## config.mk

```make
export PLATFORM = ihp-sg13g2
export DESIGN_NAME = divider_seq
export DESIGN_NICKNAME = d
export VERILOG_FILES = /design/src/rtl/divider_seq.sv
export SDC_FILE = /design/constraint.sdc
export NUM_CORES = 1
export LEC_CHECK = 0
export BUFFER_PORTS_ARGS = -buffer_cell sg13g2_buf_2
export CORE_MARGIN = 20
export CORE_UTILIZATION = 53
export DETAILED_ROUTE_END_ITERATION = 7
export PLACE_DENSITY = 0.81
export SLEW_MARGIN = 0
export SYNTH_ARGS = -nofsm -noshare
export SYNTH_HDL_FRONTEND = slang
export SYNTH_SLANG_ARGS = --single-unit
```

## constraint.sdc

```tcl
create_clock -name clk -period 1.95 [get_ports clk]
set_input_delay 0.195 -clock clk [delete_from_list [all_inputs] [get_ports clk]]
set_output_delay 0.195 -clock clk [all_outputs]
set_load 0.03 [all_outputs]
```

## src/rtl/divider_seq.sv

```systemverilog
// divider_seq: sequential unsigned divider (restoring shift-subtract),
// producing one quotient bit per clock beside the combinational ALU.
//
// Ports:
//   clk      - system clock, rising edge
//   reset    - asynchronous active-low reset
//   dataA    - dividend, sampled on the start edge only
//   dataB    - divisor, sampled on the start edge only
//   Signal   - function code; only DIVU starts a division
//   dataOut  - {remainder, quotient} (HI/LO layout), held until next completion
//   busy     - high while the division steps are running
//   done     - one-cycle pulse right after dataOut is updated
//   div_zero - latched divisor was zero; updated together with dataOut
module divider_seq #(
  parameter int          WIDTH = 32,
  parameter logic [5:0]  DIVU  = 6'b011011
) (
  input  logic                 clk,
  input  logic                 reset,
  input  logic [WIDTH-1:0]     dataA,
  input  logic [WIDTH-1:0]     dataB,
  input  logic [5:0]           Signal,
  output logic [2*WIDTH-1:0]   dataOut,
  output logic                 busy,
  output logic                 done,
  output logic                 div_zero
);

  localparam int CW = $clog2(WIDTH);

  typedef enum logic [1:0] {IDLE, RUN, DONE} state_t;

  state_t               state_q, state_d;
  logic [CW-1:0]        cnt_q, cnt_d;
  logic [WIDTH-1:0]     rem_q, rem_d;
  logic [WIDTH-1:0]     quot_q, quot_d;
  logic [WIDTH-1:0]     dvs_q, dvs_d;
  logic [2*WIDTH-1:0]   dout_q, dout_d;
  logic                 dz_q, dz_d;

  logic                 start;
  logic [WIDTH:0]       trial;
  logic [WIDTH-1:0]     rem_nx, quot_nx;

  assign start = (Signal == DIVU);

  // Partial remainder always stays below the divisor, so WIDTH bits hold it;
  // the extra trial bit keeps the shifted-out MSB when the divisor's MSB is set.
  assign trial   = {rem_q, quot_q[WIDTH-1]} - {1'b0, dvs_q};
  assign rem_nx  = trial[WIDTH] ? {rem_q[WIDTH-2:0], quot_q[WIDTH-1]} : trial[WIDTH-1:0];
  assign quot_nx = {quot_q[WIDTH-2:0], ~trial[WIDTH]};

  always_ff @(posedge clk or negedge reset) begin
    if (!reset) begin
      state_q <= IDLE;
      cnt_q   <= '0;
      rem_q   <= '0;
      quot_q  <= '0;
      dvs_q   <= '0;
      dout_q  <= '0;
      dz_q    <= 1'b0;
    end else begin
      state_q <= state_d;
      cnt_q   <= cnt_d;
      rem_q   <= rem_d;
      quot_q  <= quot_d;
      dvs_q   <= dvs_d;
      dout_q  <= dout_d;
      dz_q    <= dz_d;
    end
  end

  always_comb begin
    state_d = state_q;
    cnt_d   = cnt_q;
    rem_d   = rem_q;
    quot_d  = quot_q;
    dvs_d   = dvs_q;
    dout_d  = dout_q;
    dz_d    = dz_q;
    case (state_q)
      // DONE accepts a new start exactly like IDLE, allowing back-to-back ops.
      IDLE, DONE: begin
        if (start) begin
          rem_d   = '0;
          quot_d  = dataA;
          dvs_d   = dataB;
          cnt_d   = '0;
          state_d = RUN;
        end else begin
          state_d = IDLE;
        end
      end
      RUN: begin
        rem_d  = rem_nx;
        quot_d = quot_nx;
        cnt_d  = cnt_q + CW'(1);
        if (cnt_q == CW'(WIDTH-1)) begin
          dout_d  = {rem_nx, quot_nx};
          dz_d    = (dvs_q == '0);
          state_d = DONE;
        end
      end
      default: state_d = IDLE;
    endcase
  end

  assign busy     = (state_q == RUN);
  assign done     = (state_q == DONE);
  assign dataOut  = dout_q;
  assign div_zero = dz_q;

endmodule

```

## ihp-sg13g2_excerpts/config.mk

```make
# From ihp-sg13g2/config.mk (excerpt)
# A value set with ?= is a default, which the design's own settings replace.
export DONT_USE_CELLS += \
sg13g2_lgcp_1 \
sg13g2_sighold \
sg13g2_slgcp_1 \
sg13g2_dfrbp_2
export IO_PLACER_V ?= Metal2
export IO_PLACER_H ?= Metal3
export MIN_ROUTING_LAYER    ?= Metal2
export MAX_ROUTING_LAYER    ?= Metal5
```

## ihp-sg13g2_excerpts/tech.lef

```lef
# From ihp-sg13g2/lef/sg13g2_tech.lef (excerpt)
LAYER Metal2
  TYPE ROUTING ;
  DIRECTION VERTICAL ;
  PITCH 0.48 ;
  WIDTH 0.20 ;
END Metal2
LAYER Metal3
  TYPE ROUTING ;
  DIRECTION HORIZONTAL ;
  PITCH 0.42 ;
  WIDTH 0.20 ;
END Metal3
LAYER Metal4
  TYPE ROUTING ;
  DIRECTION VERTICAL ;
  PITCH 0.48 ;
  WIDTH 0.20 ;
END Metal4
LAYER Metal5
  TYPE ROUTING ;
  DIRECTION HORIZONTAL ;
  PITCH 0.42 ;
  WIDTH 0.20 ;
END Metal5
# From ihp-sg13g2/lef/sg13g2_stdcell.lef (excerpt)
SITE CoreSite
  CLASS CORE ;
  SIZE 0.48 BY 3.78 ;
END CoreSite
```

## ihp-sg13g2_excerpts/setRC.tcl

```tcl
# From ihp-sg13g2/setRC.tcl (excerpt)
# kohm/um and pF/um, for estimates until the routed wires are extracted.
set_layer_rc -layer Metal2 -resistance 2.53519E-03 -capacitance 1.69121E-04
set_layer_rc -layer Metal3 -resistance 1.54329E-03 -capacitance 1.82832E-04
set_layer_rc -layer Metal4 -resistance 6.31424E-04 -capacitance 1.66454E-04
set_layer_rc -layer Metal5 -resistance 6.84051E-04 -capacitance 8.57431E-05
set_wire_rc -signal -resistance 2.07259E-03 -capacitance 1.73072E-04
set_wire_rc -clock -resistance 2.48603E-03 -capacitance 1.44812E-04
```

## ihp-sg13g2_excerpts/cells.lib

```liberty
/* Excerpt of the cell library that the flow read, with its values unchanged. It holds, for a
   selection of cell families, the type with the most total area after synthesis of the first run.
   Some cells of the worst setup path after synthesis of the first run are included. Some of that
   path's arcs have their delay table, with only the index points near the path's slews and loads.
   Of an arc's conditions, only those that set its delay on the path are kept. The other tables are
   samples, cut to their first index points. Everything else is left out. */
/* ihp-sg13g2/lib/sg13g2_stdcell_typ_1p20V_25C.lib */
library (sg13g2_stdcell_typ_1p20V_25C) {
  delay_model : table_lookup;
  capacitive_load_unit (1,pf);
  leakage_power_unit : "1pW";
  time_unit : "1ns";
  voltage_unit : "1V";
  nom_temperature : 25;
  nom_voltage : 1.2;
  operating_conditions (sg13g2_stdcell_typ_1p20V_25C) {
    process : 1;
    temperature : 25;
    voltage : 1.2;
  }
  lu_table_template (TIMING_DELAY_7x7ds1) {
    variable_1 : input_net_transition;
    variable_2 : total_output_net_capacitance;
  }
  power_lut_template (passive_POWER_7x1ds1) {
    variable_1 : input_transition_time;
  }
  cell (sg13g2_a221oi_1) {
    area : 14.5152;
    pin (Y) {
      direction : "output";
      function : "!((A1*A2)+(B1*B2)+C1)";
      timing () {
        related_pin : "A1";
        timing_sense : negative_unate;
        timing_type : combinational;
        when : "(A2 * !B1 * !B2 * !C1)";
        cell_fall (TIMING_DELAY_7x7ds1) {
          index_1 ("0.0966, 0.174");
          index_2 ("0.001, 0.0234");
          values ( \
            "0.0874307, 0.193523", \
            "0.111719, 0.232021" \
          );
        }
      }
    }
    pin (A1) {
      direction : "input";
      capacitance : 0.00296655;
      rise_capacitance : 0.00294125;
      fall_capacitance : 0.00299185;
    }
    pin (A2) {
      direction : "input";
      capacitance : 0.00300247;
      rise_capacitance : 0.00305076;
      fall_capacitance : 0.00295419;
    }
    pin (B1) {
      direction : "input";
      capacitance : 0.00292453;
      rise_capacitance : 0.00291621;
      fall_capacitance : 0.00293285;
    }
    pin (B2) {
      direction : "input";
      capacitance : 0.00302059;
      rise_capacitance : 0.00308525;
      fall_capacitance : 0.00295594;
    }
    pin (C1) {
      direction : "input";
      capacitance : 0.0028559;
      rise_capacitance : 0.00293337;
      fall_capacitance : 0.00277843;
    }
  }
  cell (sg13g2_buf_4) {
    area : 14.5152;
    pin (X) {
      direction : "output";
      function : "A";
      timing () {
        related_pin : "A";
        timing_sense : positive_unate;
        timing_type : combinational;
        cell_fall (TIMING_DELAY_7x7ds1) {
          index_1 ("0.0186, 0.0966");
          index_2 ("0.001, 0.0936");
          values ( \
            "0.0624446, 0.126646", \
            "0.0998451, 0.165055" \
          );
        }
      }
    }
    pin (A) {
      direction : "input";
      capacitance : 0.00370215;
      rise_capacitance : 0.0038592;
      fall_capacitance : 0.00354511;
    }
  }
  cell (sg13g2_dfrbpq_1) {
    area : 48.9888;
    cell_leakage_power : 510.516;
    pin (Q) {
      direction : "output";
      function : "IQ";
    }
    pin (CLK) {
      direction : "input";
      capacitance : 0.00276968;
      rise_capacitance : 0.00296935;
      fall_capacitance : 0.00253673;
      internal_power () {
        rise_power (passive_POWER_7x1ds1) {
          index_1 ("0.0186, 0.0966, 0.174");
          values ( \
            "0.0110468, 0.0106605, 0.0106869" \
          );
        }
      }
    }
    pin (D) {
      direction : "input";
      capacitance : 0.00141962;
      rise_capacitance : 0.00140953;
      fall_capacitance : 0.00142972;
    }
    pin (RESET_B) {
      direction : "input";
      capacitance : 0.00508666;
      rise_capacitance : 0.00509659;
      fall_capacitance : 0.00507838;
    }
    ff (IQ,IQN) {
      clear : "RESET_B'";
      clocked_on : "CLK";
      next_state : "D";
    }
  }
  cell (sg13g2_mux2_1) {
    area : 18.144;
    cell_leakage_power : 246.339;
    pin (X) {
      direction : "output";
      function : "(!S*A0)+(S*A1)";
    }
    pin (A0) {
      direction : "input";
      capacitance : 0.00278055;
      rise_capacitance : 0.00282301;
      fall_capacitance : 0.00273808;
    }
    pin (A1) {
      direction : "input";
      capacitance : 0.00288461;
      rise_capacitance : 0.0029269;
      fall_capacitance : 0.00284232;
    }
    pin (S) {
      direction : "input";
      capacitance : 0.00505031;
      rise_capacitance : 0.00509659;
      fall_capacitance : 0.00500403;
    }
  }
  cell (sg13g2_nand3b_1) {
    area : 12.7008;
    pin (Y) {
      direction : "output";
      function : "!(!A_N*B*C)";
      timing () {
        related_pin : "C";
        timing_sense : negative_unate;
        timing_type : combinational;
        cell_fall (TIMING_DELAY_7x7ds1) {
          index_1 ("0.0186, 0.0966, 0.174");
          index_2 ("0.001, 0.0234");
          values ( \
            "0.0602347, 0.196311", \
            "0.0852217, 0.226951", \
            "0.10193, 0.253028" \
          );
        }
      }
    }
    pin (A_N) {
      direction : "input";
      capacitance : 0.00222256;
      rise_capacitance : 0.00225252;
      fall_capacitance : 0.00219259;
    }
    pin (B) {
      direction : "input";
      capacitance : 0.00297309;
      rise_capacitance : 0.00307879;
      fall_capacitance : 0.00286738;
    }
    pin (C) {
      direction : "input";
      capacitance : 0.00298984;
      rise_capacitance : 0.00311115;
      fall_capacitance : 0.00286853;
    }
  }
  cell (sg13g2_nor2_1) {
    area : 7.2576;
    cell_leakage_power : 82.9235;
    pin (Y) {
      direction : "output";
      function : "!(A+B)";
    }
    pin (A) {
      direction : "input";
      capacitance : 0.00304068;
      rise_capacitance : 0.00301218;
      fall_capacitance : 0.00306918;
    }
    pin (B) {
      direction : "input";
      capacitance : 0.00291906;
      rise_capacitance : 0.00299277;
      fall_capacitance : 0.00284534;
    }
  }
  cell (sg13g2_nor3_2) {
    area : 16.3296;
    pin (Y) {
      direction : "output";
      function : "!(A+B+C)";
      timing () {
        related_pin : "B";
        timing_sense : negative_unate;
        timing_type : combinational;
        cell_rise (TIMING_DELAY_7x7ds1) {
          index_1 ("0.0186, 0.0966, 0.174");
          index_2 ("0.001, 0.0468, 0.078");
          values ( \
            "0.0646975, 0.269395, 0.406645", \
            "0.0892436, 0.298488, 0.43628", \
            "0.103805, 0.324675, 0.46273" \
          );
        }
      }
    }
    pin (A) {
      direction : "input";
      capacitance : 0.00575969;
      rise_capacitance : 0.00569391;
      fall_capacitance : 0.00582547;
    }
    pin (B) {
      direction : "input";
      capacitance : 0.0057518;
      rise_capacitance : 0.00575015;
      fall_capacitance : 0.00575344;
    }
    pin (C) {
      direction : "input";
      capacitance : 0.00557185;
      rise_capacitance : 0.00574315;
      fall_capacitance : 0.00540054;
    }
  }
  cell (sg13g2_o21ai_1) {
    area : 9.072;
    cell_leakage_power : 126.64;
    pin (Y) {
      direction : "output";
      function : "!((A1+A2)*B1)";
      timing () {
        related_pin : "A2";
        timing_sense : negative_unate;
        timing_type : combinational;
        cell_fall (TIMING_DELAY_7x7ds1) {
          index_1 ("0.0966, 0.174, 0.3294");
          index_2 ("0.001, 0.0234, 0.039");
          values ( \
            "0.0625656, 0.168741, 0.233757", \
            "0.0752713, 0.197652, 0.26575", \
            "0.0903018, 0.244209, 0.320506" \
          );
        }
      }
    }
    pin (A1) {
      direction : "input";
      capacitance : 0.00337155;
      rise_capacitance : 0.00346418;
      fall_capacitance : 0.00327892;
    }
    pin (A2) {
      direction : "input";
      capacitance : 0.0033406;
      rise_capacitance : 0.00352754;
      fall_capacitance : 0.00315366;
    }
    pin (B1) {
      direction : "input";
      capacitance : 0.00320963;
      rise_capacitance : 0.00329962;
      fall_capacitance : 0.00311964;
    }
  }
  cell (sg13g2_or4_1) {
    area : 14.5152;
    pin (X) {
      direction : "output";
      function : "(A+B+C+D)";
      timing () {
        related_pin : "C";
        timing_sense : positive_unate;
        timing_type : combinational;
        cell_fall (TIMING_DELAY_7x7ds1) {
          index_1 ("0.0186, 0.0966");
          index_2 ("0.001, 0.0234");
          values ( \
            "0.166238, 0.252877", \
            "0.191865, 0.279143" \
          );
        }
      }
    }
    pin (A) {
      direction : "input";
      capacitance : 0.00258785;
      rise_capacitance : 0.00260102;
      fall_capacitance : 0.00257468;
    }
    pin (B) {
      direction : "input";
      capacitance : 0.00249715;
      rise_capacitance : 0.00253225;
      fall_capacitance : 0.00246206;
    }
    pin (C) {
      direction : "input";
      capacitance : 0.00246439;
      rise_capacitance : 0.00251537;
      fall_capacitance : 0.00241342;
    }
    pin (D) {
      direction : "input";
      capacitance : 0.00238229;
      rise_capacitance : 0.00248657;
      fall_capacitance : 0.00227801;
    }
  }
  cell (sg13g2_xnor2_1) {
    area : 14.5152;
    pin (Y) {
      direction : "output";
      function : "!(A^B)";
      timing () {
        related_pin : "A";
        timing_sense : positive_unate;
        timing_type : combinational;
        when : "B";
        cell_rise (TIMING_DELAY_7x7ds1) {
          index_1 ("0.0186, 0.0966");
          index_2 ("0.001, 0.0234");
          values ( \
            "0.0729248, 0.140903", \
            "0.10391, 0.172873" \
          );
        }
      }
    }
    pin (A) {
      direction : "input";
      capacitance : 0.00562179;
      rise_capacitance : 0.00565498;
      fall_capacitance : 0.0055886;
    }
    pin (B) {
      direction : "input";
      capacitance : 0.00508831;
      rise_capacitance : 0.00510961;
      fall_capacitance : 0.00506701;
    }
  }
}
```

# After elaboration in Yosys (flattened, before gate mapping)
# Index checks and enable logic that the tools add are counted.
# Widths: inputs -> output; s select.
[totals]
regBits = 168
latch_bits = 0
mem_bits_rw = 0
romBits = 0
input_bits = 72
output_inout_bits = 67
elab_cells = 33
memories = 0
[classes]
addsub = 2
multipliers = 0
n_div = 0
n_lt_le_gt_ge = 0
eq_ne = 6
n_shift = 0
muxes = 10
bitwise_logic = 1
n_reduce_logical = 7
[op_table]
columns = ["op", "n"]
rows = [
  ["$pmux 32 s2", 2],
  ["$mux 32", 3],
  ["$sub 33x32->33", 1],
  ["$logic_not 32->1", 1],
  ["$pmux 5 s2", 1],
  ["$eq 6x5->1 const B", 1],
  ["$reduce_and 2->1", 3],
  ["$add 5x1->5 const B", 1],
  ["$eq 5x5->1 const B", 1],
  ["$mux 5", 1],
  ["$pmux 2 s2", 1],
  ["$eq 2x1->1 const B", 1],
  ["$eq 2x2->1 const B", 1],
  ["$logic_not 2->1", 1],
  ["$mux 2", 1],
  ["$ne 2x1->1 const B", 1],
  ["$ne 2x2->1 const B", 1],
  ["$reduce_bool 2->1", 1],
  ["$reduce_or 2->1", 1],
  ["$mux 1", 1],
  ["$not 1->1", 1],
]

# Logic depth before layout (Yosys ltp)
# Gate-level depths: netlist of the first run.
[logic_depth]
word_depth = 4
depth_mapped = 16
depth_no_buf = 12

# Worst setup path before layout of the first run
# Ideal clock, no wire load.
[synth_path]
path_type = "reg-to-reg"
from = "register dvs_q[6]"
to = "register rem_q[23]"
setup_time_ps = 128
arrival_time_ps = 1854
required_ps = 1822
setup_slack_ps = -32
path_stages_with_launch = 17
n_path_buf = 4
period_less_slack_ps = 1982
path_cell_list = "dfrbpq_1 > buf_8 > xnor2_1 > nand3b_1 > or4_1 > o21ai_1 > o21ai_1 > o21ai_1 > a221oi_1 > or2_1 > buf_4 > nor3_2 > buf_8 > buf_16 > o21ai_1 > xor2_1 > o21ai_1"
[synth_via]
elab_chain_cells = 3
[synth_rtl]
columns = ["item", "line_no", "text"]
rows = [
  ["from (decl)", "37", "logic [WIDTH-1:0] dvs_q, dvs_d;"],
  ["from (signal assigned)", "67", "dvs_q <= dvs_d;"],
  ["$sub 33x32->33", "49", "assign trial = {rem_q, quot_q[WIDTH-1]} - {1'b0, dvs_q};"],
  ["$mux 32", "50", "assign rem_nx = trial[WIDTH] ? {rem_q[WIDTH-2:0], quot_q[WIDTH-1]} : trial[WIDTH-1:0];"],
  ["$pmux 32 s2", "81", "case (state_q)"],
  ["to (signal assigned)", "65", "rem_q <= rem_d;"],
  ["to (decl)", "35", "logic [WIDTH-1:0] rem_q, rem_d;"],
]
# No other way between the ends.
# A chain may end at the register's enable or synchronous reset.

# Worst setup path after layout of the first run
[layout_path]
from = "register rem_q[3]"
to = "register rem_q[7]"
[layout_via]
elab_chain_cells = 3
[layout_rtl]
columns = ["item", "line_no"]
rows = [
  ["$sub 33x32->33", "49"],
  ["$mux 32", "50"],
  ["$pmux 32 s2", "81"],
]
# No other way between the ends.

# Cells and area after synthesis of the first run, for the excerpt's cell types
[synth_cell_usage]
columns = ["cell_type", "n", "area_um2"]
rows = [
  ["dfrbpq_1", 168, 8230.1],
  ["o21ai_1", 139, 1261.0],
  ["mux2_1", 56, 1016.1],
  ["nor2_1", 136, 987.0],
  ["xnor2_1", 37, 537.1],
  ["a221oi_1", 17, 246.8],
  ["or4_1", 8, 116.1],
  ["buf_4", 6, 87.1],
  ["nor3_2", 2, 32.7],
  ["nand3b_1", 2, 25.4],
  ["types not in the excerpt (24)", 474, 4366.9],
  ["all cells", 1045, 16906.2],
]

# Slew, load and delay along the worst setup path after synthesis of the first run
# Ideal clock, no wire load.
[synth_path_start]
path_type = "reg-to-reg"
launch_clk_at_ns = 0.0000
[synth_arcs]
columns = ["cell_type", "pins", "edges", "input_slew_ns", "fanout", "load_cap_pF", "arc_delay_ns", "t_out_ns"]
rows = [
  ["dfrbpq_1", "CLK->Q", "rise->rise", 0.0000, 1, 0.0087, 0.1698, 0.1698],
  ["buf_8", "A->X", "rise->rise", 0.0467, 5, 0.0206, 0.0772, 0.2470],
  ["xnor2_1", "A->Y", "rise->rise", 0.0251, 1, 0.0031, 0.0819, 0.3289],
  ["nand3b_1", "C->Y", "rise->fall", 0.0572, 2, 0.0054, 0.1002, 0.4291],
  ["or4_1", "C->X", "fall->fall", 0.0748, 1, 0.0032, 0.1931, 0.6221],
  ["o21ai_1", "A2->Y", "fall->rise", 0.0427, 2, 0.0065, 0.1070, 0.7291],
  ["o21ai_1", "A2->Y", "rise->fall", 0.1030, 3, 0.0090, 0.1020, 0.8310],
  ["o21ai_1", "A2->Y", "fall->rise", 0.0748, 3, 0.0091, 0.1382, 0.9692],
  ["a221oi_1", "A1->Y", "rise->fall", 0.1303, 2, 0.0056, 0.1208, 1.0900],
  ["or2_1", "A->X", "fall->fall", 0.0971, 1, 0.0036, 0.1296, 1.2197],
  ["buf_4", "A->X", "fall->fall", 0.0304, 3, 0.0166, 0.0789, 1.2986],
  ["nor3_2", "B->Y", "fall->rise", 0.0281, 1, 0.0087, 0.1022, 1.4008],
  ["buf_8", "A->X", "rise->rise", 0.0950, 7, 0.0659, 0.1187, 1.5195],
  ["buf_16", "A->X", "rise->rise", 0.0484, 10, 0.0346, 0.0771, 1.5966],
  ["o21ai_1", "A1->Y", "rise->fall", 0.0240, 1, 0.0050, 0.0655, 1.6621],
  ["xor2_1", "B->X", "fall->fall", 0.0589, 2, 0.0063, 0.1117, 1.7738],
  ["o21ai_1", "A2->Y", "fall->rise", 0.0683, 1, 0.0014, 0.0802, 1.8540],
]
[synth_path_end]
arrival_time_ns = 1.8540
required_ns = 1.8217
setup_slack_ns = -0.0323

==> results.rst, run 1 <==
.. list-table::
   :header-rows: 1

   * - Metric
     - Value
   * - Synth-to-Final Area Change
     - 29.7%
   * - Deepest level of the CTS H-tree
     - 5
   * - Final max-slew violation count
     - 0
   * - Pins over their fanout limit
     - 1
   * - Die footprint
     - 47800 µm²
   * - DIE WIDTH
     - 219 µm
   * - Row count
     - 46
   * - Leakage power
     - 751 nW
   * - Status
     - finished, violations left
   * - Proportion of netlist area held by the largest area contributor
     - 48.7%
   * - Via-per-instance ratio
     - 6.19
   * - Top area cells in the synthesized netlist
     - sg13g2_dfrbpq_1 49%, sg13g2_o21ai_1 7.5%, sg13g2_mux2_1 6.0%
   * - Maxcap violations
     - 0
   * - Non-Filler Instances
     - 1482
   * - Via count of the first global-routing pass
     - 8854
   * - Post-synthesis sequential area ratio
     - 48.7%
   * - Number of nets in the layout
     - 1548
   * - Routed wire length
     - 39900 µm
   * - Synthesis Warnings
     - 1
   * - Series of cell instances along the critical path
     - nor2b_2 -> a221oi_1 -> o21ai_1 -> and4_1 -> o21ai_1 -> o21ai_1 -> a221oi_1 -> nor2_1 -> a22oi_1 -> buf_8 -> buf_4 -> buf_8 -> o21ai_1 -> xor2_1 -> o21ai_1
   * - Clk pwr share
     - 23.0%
   * - Category of the critical setup timing path
     - register to register
   * - Max stage delay cell, worst path
     - sg13g2_dfrbpq_2
   * - Routed via count
     - 9177
   * - Switching share of total power
     - 30.6%
   * - Share of total power in combinational logic
     - 38.2%
   * - Total Power Consumption
     - 15.7 mW
   * - Crit path max-delay family
     - compound AO/OA/AOI/OAI gates
   * - Final TNS setup
     - -12410 ps
   * - Switching component of the power
     - 4.80 mW
   * - Global-route usage over all layers
     - 10.8%
   * - Number of standard cells after synthesis
     - 1045
   * - Worst min-delay path category
     - primary input to register
   * - Violated checks
     - max-fanout violations, negative setup slack
   * - Worst-case hold slack
     - 16.1 ps
   * - Number of endpoints with negative hold slack in the final report
     - 0
   * - Worst Tran Pin Value
     - 332 ps
   * - Synth Cell Area
     - 16900 µm²
   * - Max Clock Freq
     - 0.451 GHz
   * - Clock period minus final worst setup slack
     - 2220 ps
   * - Final clock skew
     - 7.99 ps
   * - Height of the chip
     - 219 µm
   * - Number of storage elements in the synthesis netlist
     - 168
   * - PwrDens
     - 715 nW/µm²
   * - Count of TritonRoute iterations in the first routing pass
     - 4
   * - Number of inserted diodes
     - 0
   * - Setup WS post-layout
     - -269 ps
   * - Area of the placeable core
     - 31000 µm²
   * - Worst path bufs/invs
     - 3
   * - Layout Cell Area excl Fill
     - 21900 µm²
   * - DPL Wire Length
     - 29400 µm
   * - Period Utilization, post-route
     - 114%
   * - Headroom to the max-slew limit
     - 86.8%
   * - End-of-flow core utilization
     - 70.8%
   * - Peak supply drop
     - 17.8 mV
   * - Count of cell types in the netlist
     - 34
   * - Placer Congestion
     - 0.558
   * - Metal2 layer wirelength in the final routing
     - 21100 µm
   * - Startpoint kind of the worst setup timing path
     - register
   * - Number of clock sinks seen by CTS
     - 168
   * - Metal3 WL
     - 16700 µm
   * - Routed Antenna Nets
     - 0
   * - Number of DRC violations after detailed routing
     - 0
   * - Wire length on Metal4
     - 2080 µm
   * - CP required
     - 2190 ps
   * - Global-route wire length before repair
     - 60300 µm
   * - Internal power of the cells
     - 10.9 mW
   * - CTS Root Cell
     - sg13g2_buf_8
   * - Clock latency at the later pin of the worst-skew pair
     - 370 ps
   * - First DRT Iteration DRCs
     - 645
   * - Sequential fraction of design power
     - 38.8%
   * - Standard cell area after detailed placement
     - 19400 µm²
   * - Largest driver fanout on the critical path
     - 6
   * - Worst endpoint data arrival time
     - 2460 ps
   * - Synth Flop Type
     - sg13g2_dfrbpq_1
   * - TritonCTS clock tree
     - done
   * - Kind of end point of the critical path
     - register
   * - Pin count of the biggest net entering global routing
     - 17
   * - CTS clock-pin slew for the worst setup and hold paths
     - 30 ps
   * - N_taps
     - 0
   * - Effective utilization at floorplan
     - 54.6%
   * - Slowest Stage Delay on Critical Path
     - 190 ps
   * - Post-Place Setup Slack
     - -216 ps
   * - Post-detailed-route wirelength per cell
     - 26.9 µm
   * - Avg Synthesized Cell Area
     - 16.2 µm²
   * - Cell repeated most along the worst path
     - sg13g2_o21ai_1
   * - Total gr overflow
     - 0
   * - Unrepaired setup endpoints after global routing
     - yes
   * - Biggest area consumer among synthesized cells
     - sg13g2_dfrbpq_1
   * - Final count of negative-setup-slack endpoints
     - 64
   * - Placed instance count
     - 1362
   * - Net count of the mapped netlist
     - 1117
   * - Initial antenna violation count
     - 0
   * - Cts bufs inserted
     - 49
   * - Buffer depth of the longest clock path
     - 3
   * - Buffers added on ports
     - 138
   * - Fraction of layout cells with a size suffix above 1
     - 17.5%
   * - Count of pins on the block boundary
     - 139
path summary, 6_finish.rpt:
check / startpoint / end / slack, ps / depth (start not counted)
max: rem_q[3] / rem_q[7] / -270 / 15
min: dataB[26] / dvs_q[26] / 20 / 2
max reg2reg: rem_q[3] / rem_q[7] / -270 / 15
min reg2reg: dataOut[42] / dataOut[42] / 280 / 2
max in group asynchronous: reset / dataOut[18] / 1240 / 4
min in group asynchronous: reset / quot_q[5] / 220 / 2
state kept, by name, summed over array words and instances (netlist names):
register / count
dataOut: 64
dvs_q: 32
quot_q: 32
rem_q: 32
cnt_q: 5
state_q: 2
div_zero: 1
cell usage after synthesis, types with 3 or more instances:
cell	instances
sg13g2_dfrbpq_1	168
sg13g2_o21ai_1	139
sg13g2_nor2_1	136
sg13g2_nand2_1	87
sg13g2_buf_1	65
sg13g2_mux2_1	56
sg13g2_a21oi_1	43
sg13g2_nor3_1	37
sg13g2_xnor2_1	37
sg13g2_nor2b_1	36
sg13g2_nand3_1	34
sg13g2_inv_1	31
sg13g2_nand2b_1	31
sg13g2_xor2_1	27
sg13g2_a221oi_1	17
sg13g2_nor4_1	16
sg13g2_and2_1	12
sg13g2_a21o_1	11
sg13g2_a22oi_1	9
sg13g2_nand4_1	8
sg13g2_or4_1	8
sg13g2_buf_4	6
sg13g2_buf_8	5
sg13g2_or2_1	5
sg13g2_buf_2	4
sg13g2_buf_16	3
power by group through the flow:
stage	combinational, mW	sequential, mW	clock (mW)
2_1_floorplan	3.75	5.89	0
3_3_place_gp	5.05	6.05	0
3_5_place_dp	5.20	6.07	0
4_1_cts	5.59	6.06	3.60
5_1_grt	6.47	6.16	3.77
6_report	5.99	6.09	3.61
layout make-up:
class	instances	area (µm²)
Clock buffer	49	1500
Clock inverter	8	43.5
Fill cell	1361	9040
Inverter	33	183
Multi-Input combinational cell	761	7720
Sequential cell	168	8240
Timing Repair Buffer	463	4240
kinds of logic after synthesis:
| logic type | Yosys count | synth area share, % |
|---|---|---|
| flops | 168 | 48.7 |
| mux | 56 | 6.01 |
| xor+xnor | 64 | 5.49 |
| buf+inv | 116 | 6.11 |
| simple gates | 422 | 21.1 |
| compound gates | 219 | 12.6 |
cells in the final DEF (no fill, tap or decap), drive strengths merged:
cell type,n
or3,1
xnor2,37
and3,2
a21o,11
dfrbpq,168
dlygate4sd3,25
nand2b,31
a22oi,9
inv,41
or4,8
nand4,8
a221oi,17
xor2,27
buf,487
nand3,34
nor2b,38
nor4,16
and4,2
o21ai,139
or2,5
and2,12
nor3,39
a21oi,43
nand2,87
mux2,56
nand3b,2
nor2,137
repair_timing:
item	CTS	global route
setup buffers	28	12
hold buffers	18	7
endpoints found under the hold margin	18	7
endpoints found under the setup margin	64	83
pin swaps	62	36
gates resized for setup	20	17
layer usage:
metal,part of all wire (%),vias to the layer above,GRT usage (%)
Metal5,0.11,-,0
Metal4,5.2,4,0.304
Metal3,42,378,16.4
Metal2,53,4230,27.6
Metal1,-,4565,-
Note: power is estimated with default switching activity, not from simulation.
==> run 2, diff against run 1 <==
--- a/config.mk
+++ b/config.mk
@@ -9,6 +9,7 @@
 export CORE_MARGIN = 20
 export CORE_UTILIZATION = 53
 export DETAILED_ROUTE_END_ITERATION = 7
+export MAX_ROUTING_LAYER = Metal4
 export PLACE_DENSITY = 0.81
 export SLEW_MARGIN = 0
 export SYNTH_ARGS = -nofsm -noshare
==> run 2 against run 1 <==
  * Setup slack got worse by 11 ps
  * Worst hold slack hardly changed
  * The run still ends with max-fanout violations, negative setup slack unresolved
  * Critical path depth is 1 higher
  * Non-clock buffer count up 3
  * Via count up 0.48%
  * Core utilization grew 0.10 points
  * Design area grew 0.14%
  * Critical endpoint unchanged
  * Highest routed layer is now Metal4
  * Clock power about the same
  * Wire length grew 0.26%
==> results.rst, run 2 (same netlist as run 1, synthesis figures left out) <==
.. list-table::
   :header-rows: 1

   * - Metric
     - Value
   * - Status
     - finished, violations left (unchanged)
   * - Violated checks
     - max-fanout violations, negative setup slack (unchanged)
   * - Wire length on Metal4
     - 2010 µm (was 2080 µm)
   * - Pin count of the biggest net entering global routing
     - 17 (unchanged)
   * - Final count of negative-setup-slack endpoints
     - 64 (unchanged)
   * - Count of pins on the block boundary
     - 139 (unchanged)
   * - End-of-flow core utilization
     - 70.9% (was 70.8%)
   * - Number of clock sinks seen by CTS
     - 168 (unchanged)
   * - Unrepaired setup endpoints after global routing
     - yes (unchanged)
   * - Area of the placeable core
     - 31000 µm² (unchanged)
   * - Startpoint kind of the worst setup timing path
     - register (unchanged)
   * - Worst Tran Pin Value
     - 319 ps (was 332 ps)
   * - Deepest level of the CTS H-tree
     - 5 (unchanged)
   * - Reg2Reg Launch Point
     - dvs_q[6] (was rem_q[3])
   * - DPL Wire Length
     - 29400 µm (unchanged)
   * - Cell depth of the worst min-delay path
     - 2 (unchanged)
   * - Kind of end point of the critical path
     - register (unchanged)
   * - Number of DRC violations after detailed routing
     - 0 (unchanged)
   * - Clock period minus final worst setup slack
     - 2230 ps (was 2220 ps)
   * - TritonCTS clock tree
     - done (unchanged)
   * - Routed Antenna Nets
     - 0 (unchanged)
   * - Via count of the first global-routing pass
     - 8891 (was 8854)
   * - Effective utilization at floorplan
     - 54.6% (unchanged)
   * - Largest driver fanout on the critical path
     - 6 (unchanged)
   * - Metal3 WL
     - 16900 µm (was 16700 µm)
   * - Row count
     - 46 (unchanged)
   * - Post-detailed-route wirelength per cell
     - 27.0 µm (was 26.9 µm)
   * - Worst-case hold slack
     - 16.5 ps (was 16.1 ps)
   * - First DRT Iteration DRCs
     - 681 (was 645)
   * - Total gr overflow
     - 0 (unchanged)
   * - Launching instance or port of the critical path
     - dvs_q[6] (was rem_q[3])
   * - Pins over their fanout limit
     - 1 (unchanged)
   * - Global-route wire length before repair
     - 60400 µm (was 60300 µm)
   * - Commonest cells after routing, fill and taps aside
     - 257 x sg13g2_buf_1, 164 x sg13g2_buf_2, 162 x sg13g2_dfrbpq_1 (was 255 x sg13g2_buf_1, 164 x sg13g2_buf_2, 162 x sg13g2_dfrbpq_1)
   * - Switching share of total power
     - 30.6% (about the same)
   * - Number of endpoints with negative hold slack in the final report
     - 0 (unchanged)
   * - Period Utilization, post-route
     - 114% (about the same)
   * - Initial antenna violation count
     - 0 (unchanged)
   * - Headroom to the max-slew limit
     - 87.3% (was 86.8%)
   * - Placer Congestion
     - 0.700 (was 0.558)
   * - Final max-slew violation count
     - 0 (unchanged)
   * - Leakage power
     - 750 nW (was 751 nW)
   * - Maxcap violations
     - 0 (unchanged)
   * - Buffers added on ports
     - 138 (unchanged)
   * - DIE WIDTH
     - 219 µm (unchanged)
   * - Die footprint
     - 47800 µm² (unchanged)
   * - Sequential fraction of design power
     - 38.7% (was 38.8%)
   * - CTS Root Cell
     - sg13g2_buf_8 (unchanged)
   * - Worst-case register-to-register setup slack
     - -280 ps (was -270 ps)
   * - Clock latency at the later pin of the worst-skew pair
     - 370 ps (about the same)
   * - Routed wire length
     - 40000 µm (was 39900 µm)
   * - CTS clock-pin slew for the worst setup and hold paths
     - 30 ps (about the same)
   * - Switching component of the power
     - 4.81 mW (was 4.80 mW)
   * - Peak supply drop
     - 18.0 mV (was 17.8 mV)
   * - Capturing instance or port of the critical path
     - rem_q[7] (unchanged)
   * - Count of TritonRoute iterations in the first routing pass
     - 5 (was 4)
   * - Share of total power in combinational logic
     - 38.3% (was 38.2%)
   * - Most frequent standard cell in the layout excluding fill and tap cells
     - sg13g2_buf_1 (unchanged)
   * - Number of nets in the layout
     - 1551 (was 1548)
   * - Synth-to-Final Area Change
     - 29.9% (was 29.7%)
   * - Global-route usage over all layers
     - 14.9% (was 10.8%)
   * - Flip-flop count of the largest register after layout
     - 64 (unchanged)
   * - PwrDens
     - 716 nW/µm² (was 715 nW/µm²)
   * - Final clock skew
     - 7.22 ps (was 7.99 ps)
   * - Worst endpoint data arrival time
     - 2470 ps (was 2460 ps)
   * - CP required
     - 2190 ps (about the same)
   * - Clk pwr share
     - 23.0% (about the same)
   * - Routed via count
     - 9221 (was 9177)
   * - Number of inserted diodes
     - 0 (unchanged)
   * - Cts bufs inserted
     - 49 (unchanged)
   * - Filler instances
     - 1356 (was 1361)
   * - Via-per-instance ratio
     - 6.21 (was 6.19)
   * - N_taps
     - 0 (unchanged)
   * - Category of the critical setup timing path
     - register to register (unchanged)
   * - Height of the chip
     - 219 µm (unchanged)
   * - Buffer depth of the longest clock path
     - 3 (unchanged)
   * - Path depth of the worst reg2reg path
     - 16 (was 15)
   * - Worst min-delay path category
     - primary input to register (unchanged)
   * - Final TNS setup
     - -13540 ps (was -12410 ps)
   * - R2R Path End
     - rem_q[7] (unchanged)
   * - Internal power of the cells
     - 10.9 mW (about the same)
   * - Metal2 layer wirelength in the final routing
     - 21100 µm (about the same)
   * - Setup WS post-layout
     - -280 ps (was -269 ps)
   * - Max Clock Freq
     - 0.448 GHz (was 0.451 GHz)
   * - Fraction of layout cells with a size suffix above 1
     - 17.4% (was 17.5%)
[run 2: power groups by stage]
| stage | Clock, mW | Sequential, mW | Combinational (mW) |
|---|---|---|---|
| finish | 3.61 | 6.08 | 6.02 |
| global route | 3.77 | 6.16 | 6.48 |
| CTS | 3.60 | 6.06 | 5.59 |
| global placement | 0 | 6.05 | 5.05 |
| floorplan | 0 | 5.89 | 3.75 |
| detailed placement | 0 | 6.07 | 5.20 |
[run 2: what timing repair did]
| item | CTS | global route |
|---|---|---|
| gates resized for setup | 20 | 17 |
| pin swaps | 62 | 38 |
| setup endpoints to repair | 64 | 83 |
| setup buffers | 28 | 14 |
| hold buffers | 18 | 8 |
| hold endpoints to repair | 18 | 8 |
[run 2: how the worst min path moves through the flow]
stage	startpoint	end	slack, ps
after floorplan	rem_q[0]	rem_q[0]	270
after global placement	dataOut[42]	dataOut[42]	270
after detailed placement	dataOut[40]	dataOut[40]	270
after CTS	dataB[28]	dvs_q[28]	1
after global routing	dataB[22]	dvs_q[22]	0.9
final	dataB[26]	dvs_q[26]	20
[run 2: cell type report]
type / count / area, µm² / share of cell area (%)
sequential: 168 / 8240 / 37.5
multi-input combinational: 761 / 7720 / 35.1
timing repair buffer: 466 / 4270 / 19.4
clock buffer: 49 / 1500 / 6.85
inverter: 33 / 183 / 0.835
clock inverter: 8 / 43.5 / 0.198
[run 2: per-stage QoR]
| step | power, mW | worst slack (ps) | cells | cell area, µm² |
|---|---|---|---|---|
| floorplan | 9.64 | -26.1 | 1045 | 16900 |
| global route | 16.4 | -416 | 1485 | 22000 |
| global placement | 11.1 | -148 | 1362 | 19400 |
| detailed placement | 11.3 | -216 | 1362 | 19400 |
| CTS | 15.2 | -215 | 1463 | 21600 |
| finish | 15.7 | -280 | 1485 | 22000 |
[run 2: critical path, stage by stage, from the launching register on]
cell,delay [ps]
sg13g2_dfrbpq_2,200
sg13g2_xnor2_1,120
sg13g2_nand3b_1,130
sg13g2_buf_1,90
sg13g2_or4_1,160
sg13g2_o21ai_1,120
sg13g2_o21ai_1,100
sg13g2_o21ai_1,170
sg13g2_a221oi_1,150
sg13g2_nor2_1,120
sg13g2_a22oi_1,120
sg13g2_buf_8,130
sg13g2_buf_4,80
sg13g2_buf_8,70
sg13g2_o21ai_1,110
sg13g2_xor2_1,160
sg13g2_o21ai_1,80
[run 2: per-layer routing]
layer / GRT usage (%) / vias up / part of all wire [%]
Metal5: - / - / 0
Metal4: 0.304 / 0 / 5.0
Metal3: 16.4 / 385 / 42
Metal2: 27.6 / 4266 / 53
Metal1: - / 4570 / -
==> run 3, diff against run 2 <==
--- a/config.mk
+++ b/config.mk
@@ -11,6 +11,7 @@
 export DETAILED_ROUTE_END_ITERATION = 7
 export MAX_ROUTING_LAYER = Metal4
 export PLACE_DENSITY = 0.81
+export SETUP_SLACK_MARGIN = 0.3
 export SLEW_MARGIN = 0
 export SYNTH_ARGS = -nofsm -noshare
 export SYNTH_HDL_FRONTEND = slang
==> run 3 against run 2 <==
  * The run still ends with max-fanout violations, negative setup slack unresolved
  * Critical path depth fell by 2
  * Sequential share of layout area shrank 0.68 points
  * Flip-flop and latch count stayed put
  * Global-route usage up 0.51 points
  * Fmax shrank 4.9%
  * Via count rose by 5.1%
  * Non-clock buffer count up 38
  * Power rose by 1.9%
  * Register-to-register slack got worse by 110 ps
==> results.rst, run 3 (same netlist as run 1, synthesis figures left out) <==
.. list-table::
   :header-rows: 1

   * - Metric
     - Value
   * - Status
     - finished, violations left (unchanged)
   * - Violated checks
     - max-fanout violations, negative setup slack (unchanged)
   * - Commonest cells after routing, fill and taps aside
     - 276 x sg13g2_buf_1, 177 x sg13g2_buf_2, 162 x sg13g2_dfrbpq_1 (was 257 x sg13g2_buf_1, 164 x sg13g2_buf_2, 162 x sg13g2_dfrbpq_1)
   * - Worst endpoint data arrival time
     - 2590 ps (was 2470 ps)
   * - Global-route wire length before repair
     - 62400 µm (was 60400 µm)
   * - Placed instance count
     - 1369 (was 1362)
   * - DPL Wire Length
     - 29700 µm (was 29400 µm)
   * - Total Power Consumption
     - 16.0 mW (was 15.7 mW)
   * - Metal2 layer wirelength in the final routing
     - 21600 µm (was 21100 µm)
   * - Period Utilization, post-route
     - 120% (was 114%)
   * - Largest driver fanout on the critical path
     - 6 (unchanged)
   * - Layout Cell Area excl Fill
     - 22400 µm² (was 22000 µm²)
   * - Worst min-delay path category
     - primary input to register (unchanged)
   * - Worst path bufs/invs
     - 2 (was 4)
   * - Combined area of the multi-input logic cells
     - 7770 µm² (was 7720 µm²)
   * - Non-Filler Instances
     - 1523 (was 1485)
   * - Synth-to-Final Area Change
     - 32.3% (was 29.9%)
   * - Number of nets in the layout
     - 1589 (was 1551)
   * - Max Clock Freq
     - 0.427 GHz (was 0.448 GHz)
   * - Post-detailed-route wirelength per cell
     - 28.0 µm (was 27.0 µm)
   * - Number of DRC violations after detailed routing
     - 0 (unchanged)
   * - Global-route usage over all layers
     - 15.4% (was 14.9%)
   * - Cts bufs inserted
     - 49 (unchanged)
   * - N_taps
     - 0 (unchanged)
   * - Storage element area
     - 8240 µm² (unchanged)
   * - Deepest level of the CTS H-tree
     - 5 (unchanged)
   * - Worst-case hold slack
     - 16.6 ps (was 16.5 ps)
   * - Routed wire length
     - 42600 µm (was 40000 µm)
   * - Max stage delay cell, worst path
     - sg13g2_o21ai_1 (was sg13g2_dfrbpq_2)
   * - First DRT Iteration DRCs
     - 746 (was 681)
   * - Number of clock sinks seen by CTS
     - 168 (unchanged)
   * - Cell repeated most along the worst path
     - sg13g2_o21ai_1 (unchanged)
   * - Startpoint kind of the worst setup timing path
     - register (unchanged)
   * - Final count of negative-setup-slack endpoints
     - 66 (was 64)
   * - Buffers added on ports
     - 138 (unchanged)
   * - Placer Congestion
     - 0.681 (was 0.700)
   * - Count of pins on the block boundary
     - 139 (unchanged)
   * - Filler instances
     - 1299 (was 1356)
   * - Via-per-instance ratio
     - 6.36 (was 6.21)
   * - Highest Signal Layer
     - Metal4 (unchanged)
   * - Leakage power
     - 737 nW (was 750 nW)
   * - Area of the placeable core
     - 31000 µm² (unchanged)
   * - Peak supply drop
     - 20.7 mV (was 18.0 mV)
   * - CTS Root Cell
     - sg13g2_buf_8 (unchanged)
   * - Die footprint
     - 47800 µm² (unchanged)
   * - Unrepaired setup endpoints after global routing
     - yes (unchanged)
   * - Setup WS post-layout
     - -394 ps (was -280 ps)
   * - Category of the critical setup timing path
     - register to register (unchanged)
   * - Kind of end point of the critical path
     - register (unchanged)
   * - Fraction of layout cells with a size suffix above 1
     - 18.6% (was 17.4%)
   * - Number of inserted diodes
     - 0 (unchanged)
   * - Clock period minus final worst setup slack
     - 2340 ps (was 2230 ps)
   * - Pin count of the biggest net entering global routing
     - 17 (unchanged)
   * - Maxcap violations
     - 0 (unchanged)
   * - Final TNS setup
     - -21080 ps (was -13540 ps)
   * - Routed via count
     - 9689 (was 9221)
   * - Clock latency at the later pin of the worst-skew pair
     - 370 ps (about the same)
   * - End-of-flow core utilization
     - 72.2% (was 70.9%)
   * - Final max-slew violation count
     - 0 (unchanged)
   * - Crit path max-delay family
     - compound AO/OA/AOI/OAI gates (unchanged)
   * - Post-Place Setup Slack
     - -178 ps (was -216 ps)
   * - Metal3 WL
     - 17500 µm (was 16900 µm)
   * - Via count of the first global-routing pass
     - 9196 (was 8891)
   * - Effective utilization at floorplan
     - 54.6% (unchanged)
   * - CTS clock-pin slew for the worst setup and hold paths
     - 30 ps (about the same)
   * - TritonCTS clock tree
     - done (unchanged)
   * - Initial antenna violation count
     - 0 (unchanged)
   * - CP required
     - 2200 ps (was 2190 ps)
   * - Total gr overflow
     - 0 (unchanged)
   * - Most frequent standard cell in the layout excluding fill and tap cells
     - sg13g2_buf_1 (unchanged)
   * - Headroom to the max-slew limit
     - 87.1% (was 87.3%)
   * - Slowest Stage Delay on Critical Path
     - 200 ps (about the same)
   * - Number of endpoints with negative hold slack in the final report
     - 0 (unchanged)
   * - Series of cell instances along the critical path
     - nor2b_2 -> a221oi_1 -> o21ai_1 -> and4_1 -> o21ai_1 -> o21ai_1 -> a221oi_1 -> nor2_1 -> a22oi_1 -> buf_8 -> buf_8 -> o21ai_1 -> xor2_1 -> o21ai_1 (was xnor2_1 -> nand3b_1 -> buf_1 -> or4_1 -> o21ai_1 -> o21ai_1 -> o21ai_1 -> a221oi_1 -> nor2_1 -> a22oi_1 -> buf_8 -> buf_4 -> buf_8 -> o21ai_1 -> xor2_1 -> o21ai_1)
   * - Flip-flop count of the largest register after layout
     - 64 (unchanged)
   * - PwrDens
     - 716 nW/µm² (about the same)
   * - DIE WIDTH
     - 219 µm (unchanged)
   * - Height of the chip
     - 219 µm (unchanged)
   * - Row count
     - 46 (unchanged)
   * - Final clock skew
     - 6.10 ps (was 7.22 ps)
   * - Routed Antenna Nets
     - 0 (unchanged)
   * - Worst Tran Pin Value
     - 324 ps (was 319 ps)
   * - Buffer depth of the longest clock path
     - 3 (unchanged)
   * - Pins over their fanout limit
     - 1 (unchanged)
   * - Wire length on Metal4
     - 3500 µm (was 2010 µm)
   * - Standard cell area after detailed placement
     - 19500 µm² (was 19400 µm²)
   * - Count of TritonRoute iterations in the first routing pass
     - 5 (unchanged)
[run 3: cell types whose count changed in the layout (fill, tap and decap cells not counted), sizes merged]
cell	change
buf	+31
dlygate4sd3	+7
[run 3: repair_timing]
action / in CTS / in global routing
resized for setup: 30 / 36
setup buffers: 40 / 24
pin swaps: 58 / 46
hold buffers: 24 / 9
endpoints found under the hold margin: 24 / 9
setup endpoints to repair: 84 / 81
[run 3: report_power, final]
part	switching, mW	internal (mW)
clock	1.16	2.45
sequential	0.497	5.60
combinational	3.35	2.95
[run 3: layout make-up]
cell class / instances / share of cell area (%)
Multi-Input combinational cell: 761 / 34.8
Clock inverter: 8 / 0.195
Timing Repair Buffer: 504 / 20.6
Sequential cell: 168 / 36.9
Inverter: 33 / 0.868
Clock buffer: 49 / 6.73
[run 3: path summary, 6_finish.rpt]
check	end	slack (ps)	startpoint	depth (start not counted)
max	rem_q[15]	-390	rem_q[3]	14
min	dvs_q[21]	20	dataB[21]	2
max reg2reg	rem_q[15]	-390	rem_q[3]	14
min reg2reg	dataOut[42]	280	dataOut[42]	2
max in group asynchronous	rem_q[9]	1210	reset	4
min in group asynchronous	dataOut[36]	40	reset	1
[run 3: layer usage]
layer	up-vias	GRT usage [%]
Metal1	4646	-
Metal2	4468	28.8
Metal3	575	16.5
Metal4	0	0.599
Metal5	-	-
